**src/rtl/decode_stage.sv**
```systemverilog
// Decode stage: 2-entry elastic buffer (head + skid) with combinational MIPS field decode of the head.
// Optional opcode legality check enabled by defining DECODE_ILLEGAL_CHECK_EN.
module decode_stage #(
  parameter int DATA_W = 32,
  parameter int I_SIZE = 32
) (
  input  logic              clk,
  input  logic              rst,
  input  logic              if_valid,
  input  logic [I_SIZE-1:0] if_instruction,
  input  logic [DATA_W-1:0] if_pc,
  output logic              if_ready,
  input  logic              flush,
  input  logic              id_ready,
  output logic              id_valid,
  output logic [5:0]        id_opcode,
  output logic [5:0]        id_function,
  output logic [4:0]        id_rs,
  output logic [4:0]        id_rt,
  output logic [4:0]        id_rd,
  output logic [4:0]        id_shamt,
  output logic [1:0]        id_type,
  output logic [DATA_W-1:0] id_imm_ext,
  output logic [DATA_W-1:0] id_jump_target,
  output logic [DATA_W-1:0] id_pc,
  output logic              id_illegal
);

  typedef enum logic [1:0] {
    EMPTY = 2'd0,
    ONE   = 2'd1,
    TWO   = 2'd2
  } state_e;

  state_e            state_q, state_d;
  logic [I_SIZE-1:0] headInstr_q, headInstr_d;
  logic [DATA_W-1:0] headPc_q, headPc_d;
  logic [I_SIZE-1:0] skidInstr_q, skidInstr_d;
  logic [DATA_W-1:0] skidPc_q, skidPc_d;

  logic push;
  logic pop;

  assign if_ready = (state_q != TWO);
  assign id_valid = (state_q != EMPTY);
  assign push     = if_valid && if_ready;
  assign pop      = id_valid && id_ready;

  always_comb begin
    state_d     = state_q;
    headInstr_d = headInstr_q;
    headPc_d    = headPc_q;
    skidInstr_d = skidInstr_q;
    skidPc_d    = skidPc_q;
    if (flush) begin
      state_d = EMPTY;
    end else begin
      case (state_q)
        EMPTY: begin
          if (push) begin
            state_d     = ONE;
            headInstr_d = if_instruction;
            headPc_d    = if_pc;
          end
        end
        ONE: begin
          // Simultaneous push and pop refills the head directly, keeping one-per-cycle throughput.
          if (push && pop) begin
            headInstr_d = if_instruction;
            headPc_d    = if_pc;
          end else if (push) begin
            state_d     = TWO;
            skidInstr_d = if_instruction;
            skidPc_d    = if_pc;
          end else if (pop) begin
            state_d = EMPTY;
          end
        end
        TWO: begin
          if (pop) begin
            state_d     = ONE;
            headInstr_d = skidInstr_q;
            headPc_d    = skidPc_q;
          end
        end
        default: state_d = EMPTY;
      endcase
    end
  end

  always_ff @(posedge clk) begin
    if (rst) begin
      state_q     <= EMPTY;
      headInstr_q <= '0;
      headPc_q    <= '0;
      skidInstr_q <= '0;
      skidPc_q    <= '0;
    end else begin
      state_q     <= state_d;
      headInstr_q <= headInstr_d;
      headPc_q    <= headPc_d;
      skidInstr_q <= skidInstr_d;
      skidPc_q    <= skidPc_d;
    end
  end

  assign id_opcode      = headInstr_q[31:26];
  assign id_rs          = headInstr_q[25:21];
  assign id_rt          = headInstr_q[20:16];
  assign id_rd          = headInstr_q[15:11];
  assign id_shamt       = headInstr_q[10:6];
  assign id_function    = headInstr_q[5:0];
  assign id_pc          = headPc_q;
  assign id_jump_target = {headPc_q[DATA_W-1:28], headInstr_q[25:0], 2'b00};

  always_comb begin
    case (id_opcode)
      6'h00:        id_type = 2'b00;
      6'h02, 6'h03: id_type = 2'b10;
      default:      id_type = 2'b01;
    endcase
  end

  // Logical immediates zero-extend; lui places the immediate in the upper half.
  always_comb begin
    id_imm_ext = '0;
    case (id_opcode)
      6'h0C, 6'h0D, 6'h0E: id_imm_ext[15:0]  = headInstr_q[15:0];
      6'h0F:               id_imm_ext[31:16] = headInstr_q[15:0];
      default:             id_imm_ext = {{(DATA_W-16){headInstr_q[15]}}, headInstr_q[15:0]};
    endcase
  end

`ifdef DECODE_ILLEGAL_CHECK_EN
  logic legalOp;

  always_comb begin
    case (id_opcode)
      6'h00, 6'h02, 6'h03, 6'h04, 6'h05,
      6'h08, 6'h09, 6'h0A, 6'h0B, 6'h0C, 6'h0D, 6'h0E, 6'h0F,
      6'h20, 6'h23, 6'h24, 6'h25, 6'h28, 6'h29, 6'h2B: legalOp = 1'b1;
      default:                                         legalOp = 1'b0;
    endcase
  end

  assign id_illegal = id_valid && !legalOp;
`else
  assign id_illegal = 1'b0;
`endif

endmodule
```
**config.mk**
```make
export PLATFORM = asap7
export DESIGN_NAME = decode_stage
export DESIGN_NICKNAME = d
export VERILOG_FILES = /design/src/rtl/decode_stage.sv
export SDC_FILE = /design/constraint.sdc
export NUM_CORES = 1
export LEC_CHECK = 0
export ABC_AREA = 1
export BUFFER_PORTS_ARGS = -buffer_cell BUFx2_ASAP7_75t_R
export CAP_MARGIN = 20
export CORE_UTILIZATION = 53
export CORNER = TC
export DETAILED_ROUTE_END_ITERATION = 8
export GPL_ROUTABILITY_DRIVEN = 0
export PLACE_DENSITY = 0.91
export SYNTH_ARGS = -nofsm -noshare
export SYNTH_HDL_FRONTEND = slang
export SYNTH_SLANG_ARGS = --single-unit
```
**constraint.sdc**
```tcl
# times in ps, capacitances in fF
create_clock -name clk -period 575 [get_ports clk]
set_input_delay 115 -clock clk [delete_from_list [all_inputs] [get_ports clk]]
set_output_delay 115 -clock clk [all_outputs]
set_load 1 [all_outputs]
```
**asap7_excerpts/config.mk**
```make
# From asap7/config.mk (excerpt)
# A value set with ?= is a default, which the design's own settings replace.
export DONT_USE_CELLS          = *x1p*_ASAP7* *xp*_ASAP7*
export DONT_USE_CELLS          += SDF* ICG*
export MIN_ROUTING_LAYER       ?= M2
export MIN_CLK_ROUTING_LAYER   ?= M4
export MAX_ROUTING_LAYER       ?= M7
```
**asap7_excerpts/tech.lef**
```lef
# From asap7/lef/asap7_tech_1x_201209.lef (excerpt)
LAYER M1
  TYPE ROUTING ;
  DIRECTION VERTICAL ;
  PITCH 0.036 ;
  WIDTH 0.018 ;
END M1
LAYER M2
  TYPE ROUTING ;
  DIRECTION HORIZONTAL ;
  WIDTH 0.018 ;
  PITCH 0.045 0.036 ;
END M2
LAYER M3
  TYPE ROUTING ;
  DIRECTION VERTICAL ;
  PITCH 0.036 ;
  WIDTH 0.018 ;
END M3
LAYER M4
  TYPE ROUTING ;
  DIRECTION HORIZONTAL ;
  PITCH 0.048 ;
  WIDTH 0.024 ;
END M4
LAYER M5
  TYPE ROUTING ;
  DIRECTION VERTICAL ;
  PITCH 0.048 ;
  WIDTH 0.024 ;
END M5
LAYER M6
  TYPE ROUTING ;
  DIRECTION HORIZONTAL ;
  PITCH 0.064 ;
  WIDTH 0.032 ;
END M6
LAYER M7
  TYPE ROUTING ;
  DIRECTION VERTICAL ;
  PITCH 0.064 ;
  WIDTH 0.032 ;
  TYPE ROUTING ;
  DIRECTION VERTICAL ;
END M7
# From asap7/lef/asap7sc7p5t_28_R_1x_220121a.lef (excerpt)
SITE asap7sc7p5t
  CLASS CORE ;
  SIZE 0.054 BY 0.270 ;
END asap7sc7p5t
```
**asap7_excerpts/setRC.tcl**
```tcl
# From asap7/setRC.tcl (excerpt)
# kohm/um and fF/um, for estimates until the routed wires are extracted.
set_layer_rc -layer M2 -resistance 4.62311E-02 -capacitance 1.84542E-01
set_layer_rc -layer M3 -resistance 3.63251E-02 -capacitance 1.53955E-01
set_layer_rc -layer M4 -resistance 2.03083E-02 -capacitance 1.89434E-01
set_layer_rc -layer M5 -resistance 1.93005E-02 -capacitance 1.71593E-01
set_layer_rc -layer M6 -resistance 1.18619E-02 -capacitance 1.76146E-01
set_layer_rc -layer M7 -resistance 1.25311E-02 -capacitance 1.47030E-01
set_wire_rc -signal -resistance 3.23151E-02 -capacitance 1.73323E-01
set_wire_rc -clock -resistance 5.13971E-02 -capacitance 1.44549E-01
```
**asap7_excerpts/cells.lib**
```liberty
/* Parts of the Liberty data used for synthesis and timing (excerpt, values as in the source).
   Cells: for some kinds of gate, the type with the most instances after synthesis (run 1). Some
   cells of the worst setup path after layout (run 1) are included. Some of that path's arcs have
   their delay table, with only the index points near the path's slews and loads. All files have the
   units and conditions of the first. Other cells, attributes and tables are omitted. */
/* asap7/lib/NLDM/asap7sc7p5t_AO_RVT_TT_nldm_211120.lib.gz */
library (asap7sc7p5t_AO_RVT_TT_nldm_211120) {
  delay_model : table_lookup;
  capacitive_load_unit (1,ff);
  leakage_power_unit : "1pW";
  time_unit : "1ps";
  voltage_unit : "1V";
  nom_temperature : 25;
  nom_voltage : 0.7;
  operating_conditions (PVT_0P7V_25C) {
    process : 1;
    temperature : 25;
    voltage : 0.7;
  }
  cell (AOI21x1_ASAP7_75t_R) {
    area : 0.11664;
    leakage_power () {
      value : 126.959;
    }
    pin (Y) {
      direction : output;
      function : "(!A1 * !B) + (!A2 * !B)";
      max_capacitance : 23.04;
    }
    pin (A1) {
      direction : input;
      capacitance : 1.11252;
      rise_capacitance : 1.09883;
      fall_capacitance : 1.11252;
    }
    pin (A2) {
      direction : input;
      capacitance : 0.963289;
      rise_capacitance : 0.963289;
      fall_capacitance : 0.962465;
    }
    pin (B) {
      direction : input;
      capacitance : 1.13437;
      rise_capacitance : 1.13437;
      fall_capacitance : 1.1324;
    }
  }
}
/* asap7/lib/NLDM/asap7sc7p5t_INVBUF_RVT_TT_nldm_220122.lib.gz */
library (asap7sc7p5t_INVBUF_RVT_TT_nldm_211120) {
  lu_table_template (delay_template_7x7_x1) {
    variable_1 : input_net_transition;
    variable_2 : total_output_net_capacitance;
  }
  cell (BUFx2_ASAP7_75t_R) {
    area : 0.0729;
    leakage_power () {
      value : 136.426;
    }
    pin (Y) {
      direction : output;
      function : "A";
      max_capacitance : 92.16;
      timing () {
        related_pin : "A";
        timing_sense : positive_unate;
        timing_type : combinational;
        cell_rise (delay_template_7x7_x1) {
          index_1 ("10, 20, 40");
          index_2 ("1.44, 2.88");
          values ( \
            "18.9382, 22.2233", \
            "22.2077, 25.515", \
            "27.6291, 31.04" \
          );
        }
      }
    }
    pin (A) {
      direction : input;
      capacitance : 0.534279;
      rise_capacitance : 0.534279;
      fall_capacitance : 0.53423;
    }
  }
}
/* asap7/lib/NLDM/asap7sc7p5t_OA_RVT_TT_nldm_211120.lib.gz */
library (asap7sc7p5t_OA_RVT_TT_nldm_211120) {
  cell (OAI21x1_ASAP7_75t_R) {
    area : 0.11664;
    leakage_power () {
      value : 140.085;
    }
    pin (Y) {
      direction : output;
      function : "(!A1 * !A2) + (!B)";
      max_capacitance : 46.08;
    }
    pin (A1) {
      direction : input;
      capacitance : 1.1124;
      rise_capacitance : 1.1124;
      fall_capacitance : 1.09705;
    }
    pin (A2) {
      direction : input;
      capacitance : 0.952497;
      rise_capacitance : 0.952497;
      fall_capacitance : 0.952422;
    }
    pin (B) {
      direction : input;
      capacitance : 1.25069;
      rise_capacitance : 1.24855;
      fall_capacitance : 1.25069;
    }
  }
}
/* asap7/lib/NLDM/asap7sc7p5t_SEQ_RVT_TT_nldm_220123.lib */
library (asap7sc7p5t_SEQ_RVT_TT_nldm_220123) {
  lu_table_template (delay_template_7x7) {
    variable_1 : input_net_transition;
    variable_2 : total_output_net_capacitance;
  }
  cell (DFFHQNx1_ASAP7_75t_R) {
    area : 0.2916;
    leakage_power () {
      value : 229.737;
    }
    pin (QN) {
      direction : output;
      function : "IQN";
      max_capacitance : 46.08;
      timing () {
        related_pin : "CLK";
        timing_sense : non_unate;
        timing_type : rising_edge;
        cell_rise (delay_template_7x7) {
          index_1 ("10, 20, 40");
          index_2 ("2.88, 5.76, 11.52");
          values ( \
            "61.4278, 74.7336, 98.3684", \
            "64.6866, 77.9935, 101.628", \
            "70.0953, 83.3979, 107.046" \
          );
        }
      }
    }
    pin (CLK) {
      direction : input;
      capacitance : 0.474736;
      rise_capacitance : 0.474467;
      fall_capacitance : 0.474736;
    }
    pin (D) {
      direction : input;
      capacitance : 0.558822;
      rise_capacitance : 0.558822;
      fall_capacitance : 0.555706;
    }
    ff (IQN,IQNN) {
      clocked_on : "CLK";
      next_state : "!D";
    }
  }
}
/* asap7/lib/NLDM/asap7sc7p5t_SIMPLE_RVT_TT_nldm_211120.lib.gz */
library (asap7sc7p5t_SIMPLE_RVT_TT_nldm_211120) {
  lu_table_template (delay_template_7x7_x1) {
    variable_1 : input_net_transition;
    variable_2 : total_output_net_capacitance;
  }
  cell (AND2x2_ASAP7_75t_R) {
    area : 0.08748;
    pin (Y) {
      direction : output;
      function : "(A * B)";
      max_capacitance : 92.16;
      timing () {
        related_pin : "B";
        timing_sense : positive_unate;
        timing_type : combinational;
        cell_rise (delay_template_7x7_x1) {
          index_1 ("160, 320");
          index_2 ("1.44, 2.88");
          values ( \
            "44.7857, 48.6958", \
            "55.5272, 59.9823" \
          );
        }
      }
    }
    pin (A) {
      direction : input;
      capacitance : 0.483326;
      rise_capacitance : 0.483326;
      fall_capacitance : 0.470103;
    }
    pin (B) {
      direction : input;
      capacitance : 0.526322;
      rise_capacitance : 0.526025;
      fall_capacitance : 0.526322;
    }
  }
  cell (NAND2x1_ASAP7_75t_R) {
    area : 0.08748;
    pin (Y) {
      direction : output;
      function : "(!A) + (!B)";
      max_capacitance : 46.08;
      timing () {
        related_pin : "A";
        timing_sense : negative_unate;
        timing_type : combinational;
        cell_rise (delay_template_7x7_x1) {
          index_1 ("10, 20, 40");
          index_2 ("23.04, 46.08");
          values ( \
            "100.62, 191.583", \
            "104.254, 195.214", \
            "111.945, 202.613" \
          );
        }
      }
    }
    pin (A) {
      direction : input;
      capacitance : 0.990183;
      rise_capacitance : 0.990183;
      fall_capacitance : 0.953971;
    }
    pin (B) {
      direction : input;
      capacitance : 0.990331;
      rise_capacitance : 0.988843;
      fall_capacitance : 0.990331;
    }
  }
  cell (NOR2x1_ASAP7_75t_R) {
    area : 0.08748;
    leakage_power () {
      value : 82.0628;
    }
    pin (Y) {
      direction : output;
      function : "(!A * !B)";
      max_capacitance : 46.08;
      timing () {
        related_pin : "B";
        timing_sense : negative_unate;
        timing_type : combinational;
        cell_fall (delay_template_7x7_x1) {
          index_1 ("20, 40, 80");
          index_2 ("1.44, 2.88");
          values ( \
            "14.8341, 19.867", \
            "19.5744, 26.2043", \
            "25.9605, 35.1044" \
          );
        }
      }
    }
    pin (A) {
      direction : input;
      capacitance : 1.00136;
      rise_capacitance : 0.963743;
      fall_capacitance : 1.00136;
    }
    pin (B) {
      direction : input;
      capacitance : 1.01718;
      rise_capacitance : 1.01718;
      fall_capacitance : 1.01471;
    }
  }
}
```
* After elaboration in Yosys (flattened, before gate mapping) *
Cells that the tools add are included.

storage, ports and cells
  bits in latches = 0
  ROM bits = 0
  memories = 0
  RAM bits = 0
  flip-flop bits (word level) = 130

operators by class
  eq/ne operators = 14
  $add $sub $neg = 0
  divide/modulo/power cells = 0
  bitwise operators = 2
  multiplexer cells = 17
  $lt $le $gt $ge = 0
  shift-type cells = 0
  reductions and logical operators = 13
  multiply operators = 0

operator list
  cell                number
  $mux 32             6
  $pmux 32 s3         2
  $pmux 16 s2         1
  $eq 6x4->1 const B  4
  $mux 16             1
  $eq 6x2->1 const B  2
  $mux 2              5
  $ne 2x2->1 const B  5
  $reduce_and 4->1    2
  $logic_not 6->1     1
  $pmux 2 s3          1
  $reduce_and 5->1    1
  $pmux 2 s2          1
  $reduce_or 2->1     2
  $logic_and 1x1->1   3
  $ne 3x3->1 const B  1
  $reduce_bool 3->1   1
  $reduce_or 3->1     1
  $eq 2x1->1 const B  1
  $eq 2x2->1 const B  1
  $logic_not 2->1     1
  $not 1->1           2
  $reduce_bool 2->1   1

* Logic depth before layout (Yosys ltp) *
Gate-level depths: netlist (run 1).

  word-level depth = 6
  mapped depth = 8
  gate-level depth less buffers = 7

* Worst setup path after synthesis (run 1) *
Ideal clock, no wire load.

  kind = reg2out
  start point = reg headInstr_q[29]
  end point = out id_imm_ext[21]
  path buffers = 2
  data arrival time = 202.0 ps
  slack = 258.0 ps
  stages on the path, launching flop included = 7
  path through = DFFHQNx1 INVx2 AND4x1 OR2x2 BUFx3 BUFx3 OAI21x1

between the ends
  longest elaborated chain between the ends = 3
  elaborated cells between the ends (all ways) = 6
  those cells by class = eq/ne: 4; mux: 1; reduce/logical: 1

RTL lines
  element                 line  text
  from (decl)             36    logic [I_SIZE-1:0] headInstr_q, headInstr_d;
  from (signal assigned)  100   headInstr_q <= headInstr_d;
  $eq 6x4->1              127   case (id_opcode)
  $reduce_or 3->1         127
  $pmux 16 s2 (*)         127
  to (decl)               23    output logic [DATA_W-1:0] id_imm_ext,

Mark *: on every way between the ends. The rest lies on a longest branch, timed or not.

* Worst setup path after layout (run 1) *
  start point = reg headInstr_q[27]
  end point = out id_imm_ext[13]

between the ends
  longest elaborated chain between the ends = 2

RTL lines
  element     line
  $eq 6x4->1  127
  $mux 16     127

No other way between the ends.

* Cells and area after synthesis (run 1), for the excerpt's cell types *
cells by type
  cell type                      number  total area (µm²)
  DFFHQNx1                       130     37.908
  AOI21x1                        130     15.163
  BUFx2                          89      6.488
  OAI21x1                        80      9.331
  NOR2x1                         70      6.124
  AND2x2                         16      1.400
  NAND2x1                        11      0.962
  types not in the excerpt (17)  364     38.652
  total                          890     116.028

* Worst setup path after layout (run 1), arc by arc *
Extracted parasitics: loads include the wires, and delays are computed at the effective capacitance, not at the whole load.

launch
  kind = reg2out
  launch clock arrival = 85.6 ps

arcs
  cell type  arc        transitions   input wire delay (ps)  slew at the input (ps)  fanout  load (fF)  cell delay (ps)
  DFFHQNx1   CLK -> QN  rise -> rise  0.0                    14.2                    4       3.54       65.8
  NOR2x1     B -> Y     rise -> fall  0.2                    43.4                    2       2.37       24.4
  NAND2x1    A -> Y     fall -> rise  0.2                    26.7                    31      25.69      113.0
  AND2x2     B -> Y     rise -> rise  10.2                   249.0                   1       0.70       48.6
  BUFx2      A -> Y     rise -> rise  0.1                    15.7                    1       1.31       20.5

end of the path
  data arrival time = 368.6 ps
  data required time = 460.0 ps
  slack = 91.4 ps

==> metrics, run 1 <==
status=complete, no violations; Syn Inst Count=890; Port Buffers=around 200; design area=about 130 um^2; gr ovfl total=0; hold_buf cts=0; worst vdd ir=between 0.002 and 0.0025 V; Chip Height=about 17 um; Die ar.=~280 um^2; Final setup violation count=0; Setup TNS=0 ps; Final Hold Viols=0; worst skew pair latency=slightly below 90 ps; Pint=between 0.5 and 0.6 mW; Reg area=around 38 um^2; Die Span X=~17 um; unrepaired setup endpoints after global routing=no; ys async rst share=0; Setup CP Type=flop to primary output; clock-pin slew on the worst setup and hold paths=~16 ps; Synth cell types=24; critical-path cell list=NOR2x1, NAND2x1, AND2x2, BUFx2; I/O pins=202; vias=7870; Final WS setup=91.4 ps; total iterations of the first detailed-routing run=4; CP delay by family, top=simple AND/OR/NAND/NOR gates; core box area=between 200 and 250 um^2; Worst Tran Pin Value=314 ps; vias per inst=7.00; Clk pwr share=0.455; Starting Density=0.540; first-pass GRT wire length=3500 um; Lkg Pwr=approximately 120 nW; routed length on M2=slightly above 800 um; area of the multi-input gates=~65 um^2; relative slew slack=0.0191; Layout Nets=1072; CTS tree=built; final non-filler cell total=1124; Resized Gates After CTS=0; share of the core filled with cells=0.613; Placed Area=125 um^2; Synth Area per Inst=between 0.1 and 0.15 um^2; Power Density=5570 mW/mm^2; Main synth FF type=DFFHQNx1; Fillers=1076; hpwl dp=1470 um; Worst Setup End Kind=primary output; H-tree depth=4; fin crit period=~480 ps; Layout Area Growth over Synthesis=13.5%; Logic pwr share=0.154; Seq/Total Area, Yosys=0.327; P_sw=0.192 mW; vias in the first global route=roughly 7500; Worst Clk Skew=between 8 and 9 ps; R2R setup slack=between 200 and 250 ps; CP Max Fanout=31; Routed WL=about 2200 um; DRC viols=0; number of buffers created by CTS=17; post-synthesis register bit count=130; share of cells above drive strength 1=0.321; post-route ant nets=0; Max Cap Violations=0; CP max-delay cell=NAND2x1; standard-cell rows=54; DP Cell Count=roughly 1100; Worst EP arrival=~370 ps; CTS Buffer Depth=2; crit-path max cell delay=113 ps; largest net degree at the start of global routing=129; Reg power frac=0.391; sw frac=0.262; f_max=a little over 2000 MHz; initial detailed-routing violation count=167; crit start category=flop; drt wl/cell=1.93 um; commonest non-fill, non-tap cell in the layout=BUFx2; GRT Overall Usage=0.0936; synth warn=1; CP Data Required Time=roughly 460 ps; M4 Wirelength=226 um; Final Cycle Share=0.841; count of final max-slew check failures=0; Cell Area, Synth=about 120 um^2; pre-CTS setup slack=between 150 and 200 ps; # clock sinks=130; worst hold path type=input port to flop; Antenna diodes=0; most frequent cells in the layout=BUFx2 (198), AO21x1 (130), AOI21x1 (130), DFFHQNx1 (130), OAI21x1 (80); Clock Tree Root=BUFx4; Post-CTS Setup Bufs=0; M3 WL post-DR=roughly 1000 um; sum of buffers and inverters on the critical path=1
[flip-flops by register name, indices dropped and copies added, names as in the netlist]
| register | flops |
|---|---|
| skidInstr_q | 32 |
| skidPc_q | 32 |
| state_q | 2 |
| id_pc | 32 |
| headInstr_q | 32 |
[metrics by stage]
step	hold slack [ps]	power [mW]
floorplan	65.3	0.382
global placement	62.8	0.407
detailed placement	63.3	0.408
CTS	61.2	0.736
global route	57.4	0.750
finish	59.9	0.733
[layer usage]
metal	GRT usage	part of all wire	vias to the layer above
M1	-	-	3132
M2	0.210	0.37	4180
M3	0.178	0.47	443
M4	0.0337	0.10	113
M5	0.0379	0.055	2
M6	0	0	0
M7	0	0	-
[cell usage after synthesis, types with 2 or more instances]
master / instances / area [um^2]
OAI21x1: 80 / 9.33
AOI21x1: 130 / 15.2
BUFx4f: 8 / 0.933
BUFx2: 89 / 6.49
AO21x1: 130 / 11.4
AND4x1: 2 / 0.204
NOR2x1: 70 / 6.12
BUFx3: 12 / 1.05
AND2x2: 16 / 1.40
INVx1: 67 / 2.93
DFFHQNx1: 130 / 37.9
NAND3x1: 64 / 10.3
NAND2x1: 11 / 0.962
INVx2: 4 / 0.233
BUFx12f: 6 / 1.57
NOR2x2: 2 / 0.292
NAND2x2: 62 / 9.04
[cell families after synthesis]
family / Yosys count / synth area share
DFF: 130 / 0.327
and+or+nand+nor: 231 / 0.247
buffers and inverters: 186 / 0.114
AOI/OAI and AO/OA: 342 / 0.312
other: 1 / 0.000377
[power by group through the flow]
| stage | clock, mW | sequential, mW | combinational [mW] |
|---|---|---|---|
| global placement | 0 | 0.295 | 0.112 |
| detailed placement | 0 | 0.295 | 0.113 |
| finish | 0.333 | 0.287 | 0.113 |
| floorplan | 0 | 0.295 | 0.0872 |
| global route | 0.345 | 0.287 | 0.118 |
| CTS | 0.336 | 0.287 | 0.113 |
[cell type report]
type,instances,share of cell area
Timing Repair Buffer,207,0.121
Clock inverter,5,0.00531
Clock buffer,27,0.0441
Multi-Input combinational cell,573,0.493
Tie cell,3,0.000996
Inverter,71,0.0240
Tap cell,108,0.0239
Sequential cell,130,0.288
[worst min-delay path, stage by stage]
cell and delay (ps):
BUFx2 17, NAND3x1 17, AOI21x1 12
[final timing paths]
check	start	cells past startpoint	to
min	if_instruction[31]	3	skidInstr_q[31]
min reg2reg	id_pc[26]	3	id_pc[26]
max reg2reg	state_q[1]	7	headInstr_q[1]
max	headInstr_q[27]	4	id_imm_ext[13]
No activity file was read; power rests on OpenSTA's default activity.
==> run 2: changes to the inputs <==
==> constraint.sdc (replaced) <==
# times in ps, capacitances in fF
create_clock -name clk -period 460 [get_ports clk]
set_input_delay 92 -clock clk [delete_from_list [all_inputs] [get_ports clk]]
set_output_delay 92 -clock clk [all_outputs]
set_load 1 [all_outputs]
==> metrics, run 2 (synthesis gave the netlist of run 1 again) <==
critical-path cell list=INVx2, AND4x1, OR2x2, OAI21x1, BUFx2; worst skew pair latency=between 80 and 90 ps; routed length on M2=about 800 um; worst vdd ir=between 0.003 and 0.004 V; Final Cycle Share=0.878; M3 WL post-DR=between 1000 and 1500 um; Max Cap Violations=0; share of the core filled with cells=0.614; CP max-delay cell=OR2x2; standard-cell rows=54; CP Data Required Time=368 ps; core box area=215 um^2; Clock Tree Root=BUFx4; worst hold path type=input port to flop; Worst Tran Pin Value=between 200 and 250 ps; Worst Setup End Kind=primary output; GRT Overall Usage=0.0954; relative slew slack=0.231; Layout Area Growth over Synthesis=13.8%; CTS tree=built; total iterations of the first detailed-routing run=6; Power Density=a little under 7000 mW/mm^2; Starting Density=0.540; DRC viols=0; initial detailed-routing violation count=around 170; largest net degree at the start of global routing=75; Final Hold Viols=0; pre-CTS setup slack=95.0 ps; Routed WL=2180 um; crit start category=flop; fin crit period=about 400 ps; first-pass GRT wire length=about 3600 um; gr ovfl total=0; Antenna diodes=0; Final WS setup=56.2 ps; Die ar.=about 280 um^2; post-route ant nets=0; f_max=2480 MHz; Final setup violation count=0; commonest non-fill, non-tap cell in the layout=BUFx2; I/O pins=202; Layout Nets=1077; most frequent cells in the layout=BUFx2 (197), AO21x1 (130), AOI21x1 (130), DFFHQNx1 (130), OAI21x1 (80); status=complete, no violations; vias per inst=7.05; Port Buffers=198; Die Span X=around 17 um; # clock sinks=130; Lkg Pwr=about 120 nW; Power, Total=slightly above 0.9 mW; CTS Buffer Depth=2; Worst EP arrival=between 300 and 400 ps; Setup CP Type=flop to primary output; unrepaired setup endpoints after global routing=no; drt wl/cell=between 1.5 and 2 um; hold slack final=around 40 ps; clock-pin slew on the worst setup and hold paths=~16 ps; count of final max-slew check failures=0; Setup TNS=0 ps; hpwl dp=between 1500 and 2000 um; Chip Height=around 17 um; H-tree depth=4; Worst Clk Skew=5.48 ps; crit-path max cell delay=approximately 65 ps; share of cells above drive strength 1=0.325; vias=around 8000; CP Max Fanout=16; number of buffers created by CTS=17; M4 Wirelength=between 200 and 250 um; vias in the first global route=between 7000 and 8000
run 2: cell count changes in the layout (fill, tap and decap cells not counted):
cell	delta
NAND2x1	-1
NAND2x2	+1
BUFx6f	+5
BUFx24	-1
BUFx3	+3
BUFx10	-1
BUFx2	-1
run 2: worst paths after layout:
kind / startpoint / end / slack (ps) / cells after the start
worst max-delay path: headInstr_q[29] / id_imm_ext[30] / 56 / 5
worst min-delay path: if_pc[11] / skidPc_q[11] / 41 / 3
worst max register to register: state_q[0] / skidInstr_q[28] / 118 / 7
worst min register to register: id_pc[27] / id_pc[27] / 63 / 3
run 2: per-layer routing:
layer / global-route usage / share of wire / vias to the layer above
M1: - / - / 3142
M2: 0.212 / 0.36 / 4270
M3: 0.185 / 0.48 / 436
M4: 0.0380 / 0.11 / 109
M5: 0.0320 / 0.048 / 0
M6: 0 / 0 / 0
M7: 0 / 0 / -
run 2: where the power goes:
| part | internal, mW | leakage (nW) | switching [mW] |
|---|---|---|---|
| sequential | 0.353 | 28.7 | 0.00583 |
| clock | 0.263 | 9.18 | 0.145 |
| combinational | 0.0538 | 80.4 | 0.0867 |
| total | 0.670 | 118 | 0.238 |
run 2: critical path, delay by kind of cell (launching register included):
family | cells | cell delay, ps
and+or+nand+nor | 2 | 106
DFF | 1 | 52
buffers and inverters | 2 | 41
AOI/OAI and AO/OA | 1 | 23
run 2: metrics by stage:
step,cells,area [um^2]
floorplan,892,116
global placement,1097,126
detailed placement,1097,126
CTS,1129,132
global route,1129,132
finish,1129,132
run 2: cell type report:
| cell class | instances | area (um^2) |
|---|---|---|
| clock inverter | 5 | 0.700 |
| multi-input combinational | 573 | 64.9 |
| tap | 108 | 3.15 |
| timing repair buffer | 212 | 16.3 |
| sequential | 130 | 37.9 |
| inverter | 71 | 3.16 |
| clock buffer | 27 | 5.70 |
| tie | 3 | 0.131 |
| fill | 1070 | 82.9 |
run 2: repair_timing:
item	in CTS	in global routing
hold buffers	0	0
endpoints found under the setup margin	0	16
gates resized for setup	0	1
setup buffers	0	0
==> run 3: changes to the inputs <==
--- a/config.mk
+++ b/config.mk
@@ -11,7 +11,7 @@
 export CORE_UTILIZATION = 53
 export CORNER = TC
 export DETAILED_ROUTE_END_ITERATION = 8
-export GPL_ROUTABILITY_DRIVEN = 0
+export GPL_TIMING_DRIVEN = 0
 export PLACE_DENSITY = 0.91
 export SYNTH_ARGS = -nofsm -noshare
 export SYNTH_HDL_FRONTEND = slang
==> metrics, run 3 (synthesis gave the netlist of run 1 again) <==
worst vdd ir=roughly 0.0029 V; P_sw=0.237 mW; Die ar.=around 280 um^2; Final setup violation count=0; Reg area=between 30 and 40 um^2; Worst EP arrival=around 320 ps; first-pass GRT wire length=roughly 4000 um; Routed WL=between 2000 and 2500 um; share of cells above drive strength 1=0.384; Power Density=around 6600 mW/mm^2; Port Buffers=slightly below 200; core box area=approximately 210 um^2; Setup TNS=0 ps; Setup CP Type=flop to primary output; Starting Density=0.540; f_max=~2400 MHz; hpwl dp=1930 um; standard-cell rows=54; Resized Gates After CTS=0; most frequent cells in the layout=BUFx2 (286), AO21x1 (130), AOI21x1 (130), DFFHQNx1 (130), OAI21x1 (80); Worst Setup End Kind=primary output; GRT Overall Usage=0.108; vias in the first global route=8255; design area=140 um^2; Clock Tree Root=BUFx4; GP Congestion=between 0.5 and 0.6; DRC viols=0; Logic pwr share=0.167; area of the multi-input gates=between 60 and 70 um^2; CP max-delay cell=DFFHQNx1; Reg power frac=0.387; H-tree depth=4; Chip Height=around 17 um; status=complete, no violations; Layout Nets=1177; CTS tree=built; CTS Buffer Depth=2; CP Data Required Time=368 ps; Final Hold Viols=0; Lkg Pwr=around 130 nW; initial detailed-routing violation count=~130; largest net degree at the start of global routing=17; clock-pin slew on the worst setup and hold paths=between 15 and 20 ps; # clock sinks=130; sw frac=0.256; Fillers=1086; vias per inst=6.91; post-route ant nets=0; total iterations of the first detailed-routing run=4; relative slew slack=0.656; Layout Area Growth over Synthesis=20.6%; vias=8489; fin crit period=roughly 420 ps; Critical Path Most Common Cell=BUFx3; crit start category=flop; Post-CTS Setup Bufs=0; unrepaired setup endpoints after global routing=no; crit-path max cell delay=between 50 and 60 ps; Max Cap Violations=0; commonest non-fill, non-tap cell in the layout=BUFx2; number of buffers created by CTS=17; CP Max Fanout=10; drt wl/cell=~2 um; Antenna diodes=0; hold_buf cts=0; Die Span X=around 17 um; gr ovfl total=0; I/O pins=a little over 200; worst skew pair latency=83 ps; critical-path cell list=INVx2, AND4x1, OR2x2, BUFx3, BUFx3, OAI21x1, BUFx2; Worst Clk Skew=approximately 5.2 ps; Final Cycle Share=0.906; worst hold path type=input port to flop; Pint=0.689 mW; count of final max-slew check failures=0; Worst Tran Pin Value=110 ps; Placed Area=134 um^2; Clk pwr share=0.446
==> run 3: changes by cell type in the layout (fill, tap and decap cells not counted), sizes merged <==
| cell | before | now |
|---|---|---|
| CKINVDC | 1 | 0 |
| BUF | 239 | 342 |
| INV | 75 | 73 |
==> run 3: final timing paths <==
kind	cells after the start	startpoint	slack (ps)	end
worst max-delay path	7	headInstr_q[29]	43	id_imm_ext[29]
worst min-delay path	3	if_pc[11]	38	skidPc_q[11]
worst max register to register	7	state_q[1]	173	headInstr_q[24]
worst min register to register	3	id_pc[27]	63	id_pc[27]
==> run 3: through the flow <==
step                      utilization  power (mW)  hold WS [ps]  std cells  setup slack (ps)
after floorplan                     -       0.477          65.3        892               166
after global placement          0.622       0.522          62.7       1197               137
after detailed placement        0.622       0.524          63.3       1197               131
after global routing            0.651       0.946          35.7       1229              29.6
final                           0.651       0.926          38.4       1229              43.4
after CTS                       0.651       0.928          37.8       1229              41.1
==> run 3: per-layer routing <==
metal	up-vias	wire length (um)	GRT usage
M4	130	260	0.0398
M5	0	138	0.0411
M1	3342	-	-
M7	-	0	0
M2	4501	893	0.232
M6	0	0	0
M3	516	1190	0.214
==> run 3: final cells by class <==
class,instances,share of cell area
plain buffers,115,0.0718
inverters,71,0.0226
flip-flops and latches,130,0.271
repair buffers,197,0.103
clock buffers,30,0.0437
clock inverters,2,0.00104
well taps,108,0.0225
multi-input cells,573,0.464
tie cells,3,0.000938
==> run 3: worst max-delay path: cells and delay by family (launching register included) <==
| kind | cells | cell delay, ps |
|---|---|---|
| simple gates | 2 | 63 |
| compound gates | 1 | 16 |
| buf+inv | 4 | 106 |
| flops | 1 | 54 |
==> run 3: power groups by stage <==
stage / logic (mW) / clock network [mW] / registers, mW
2_1_floorplan: 0.109 / 0 / 0.368
3_3_place_gp: 0.153 / 0 / 0.369
3_5_place_dp: 0.155 / 0 / 0.369
4_1_cts: 0.155 / 0.414 / 0.359
5_1_grt: 0.162 / 0.426 / 0.359
6_report: 0.154 / 0.413 / 0.359
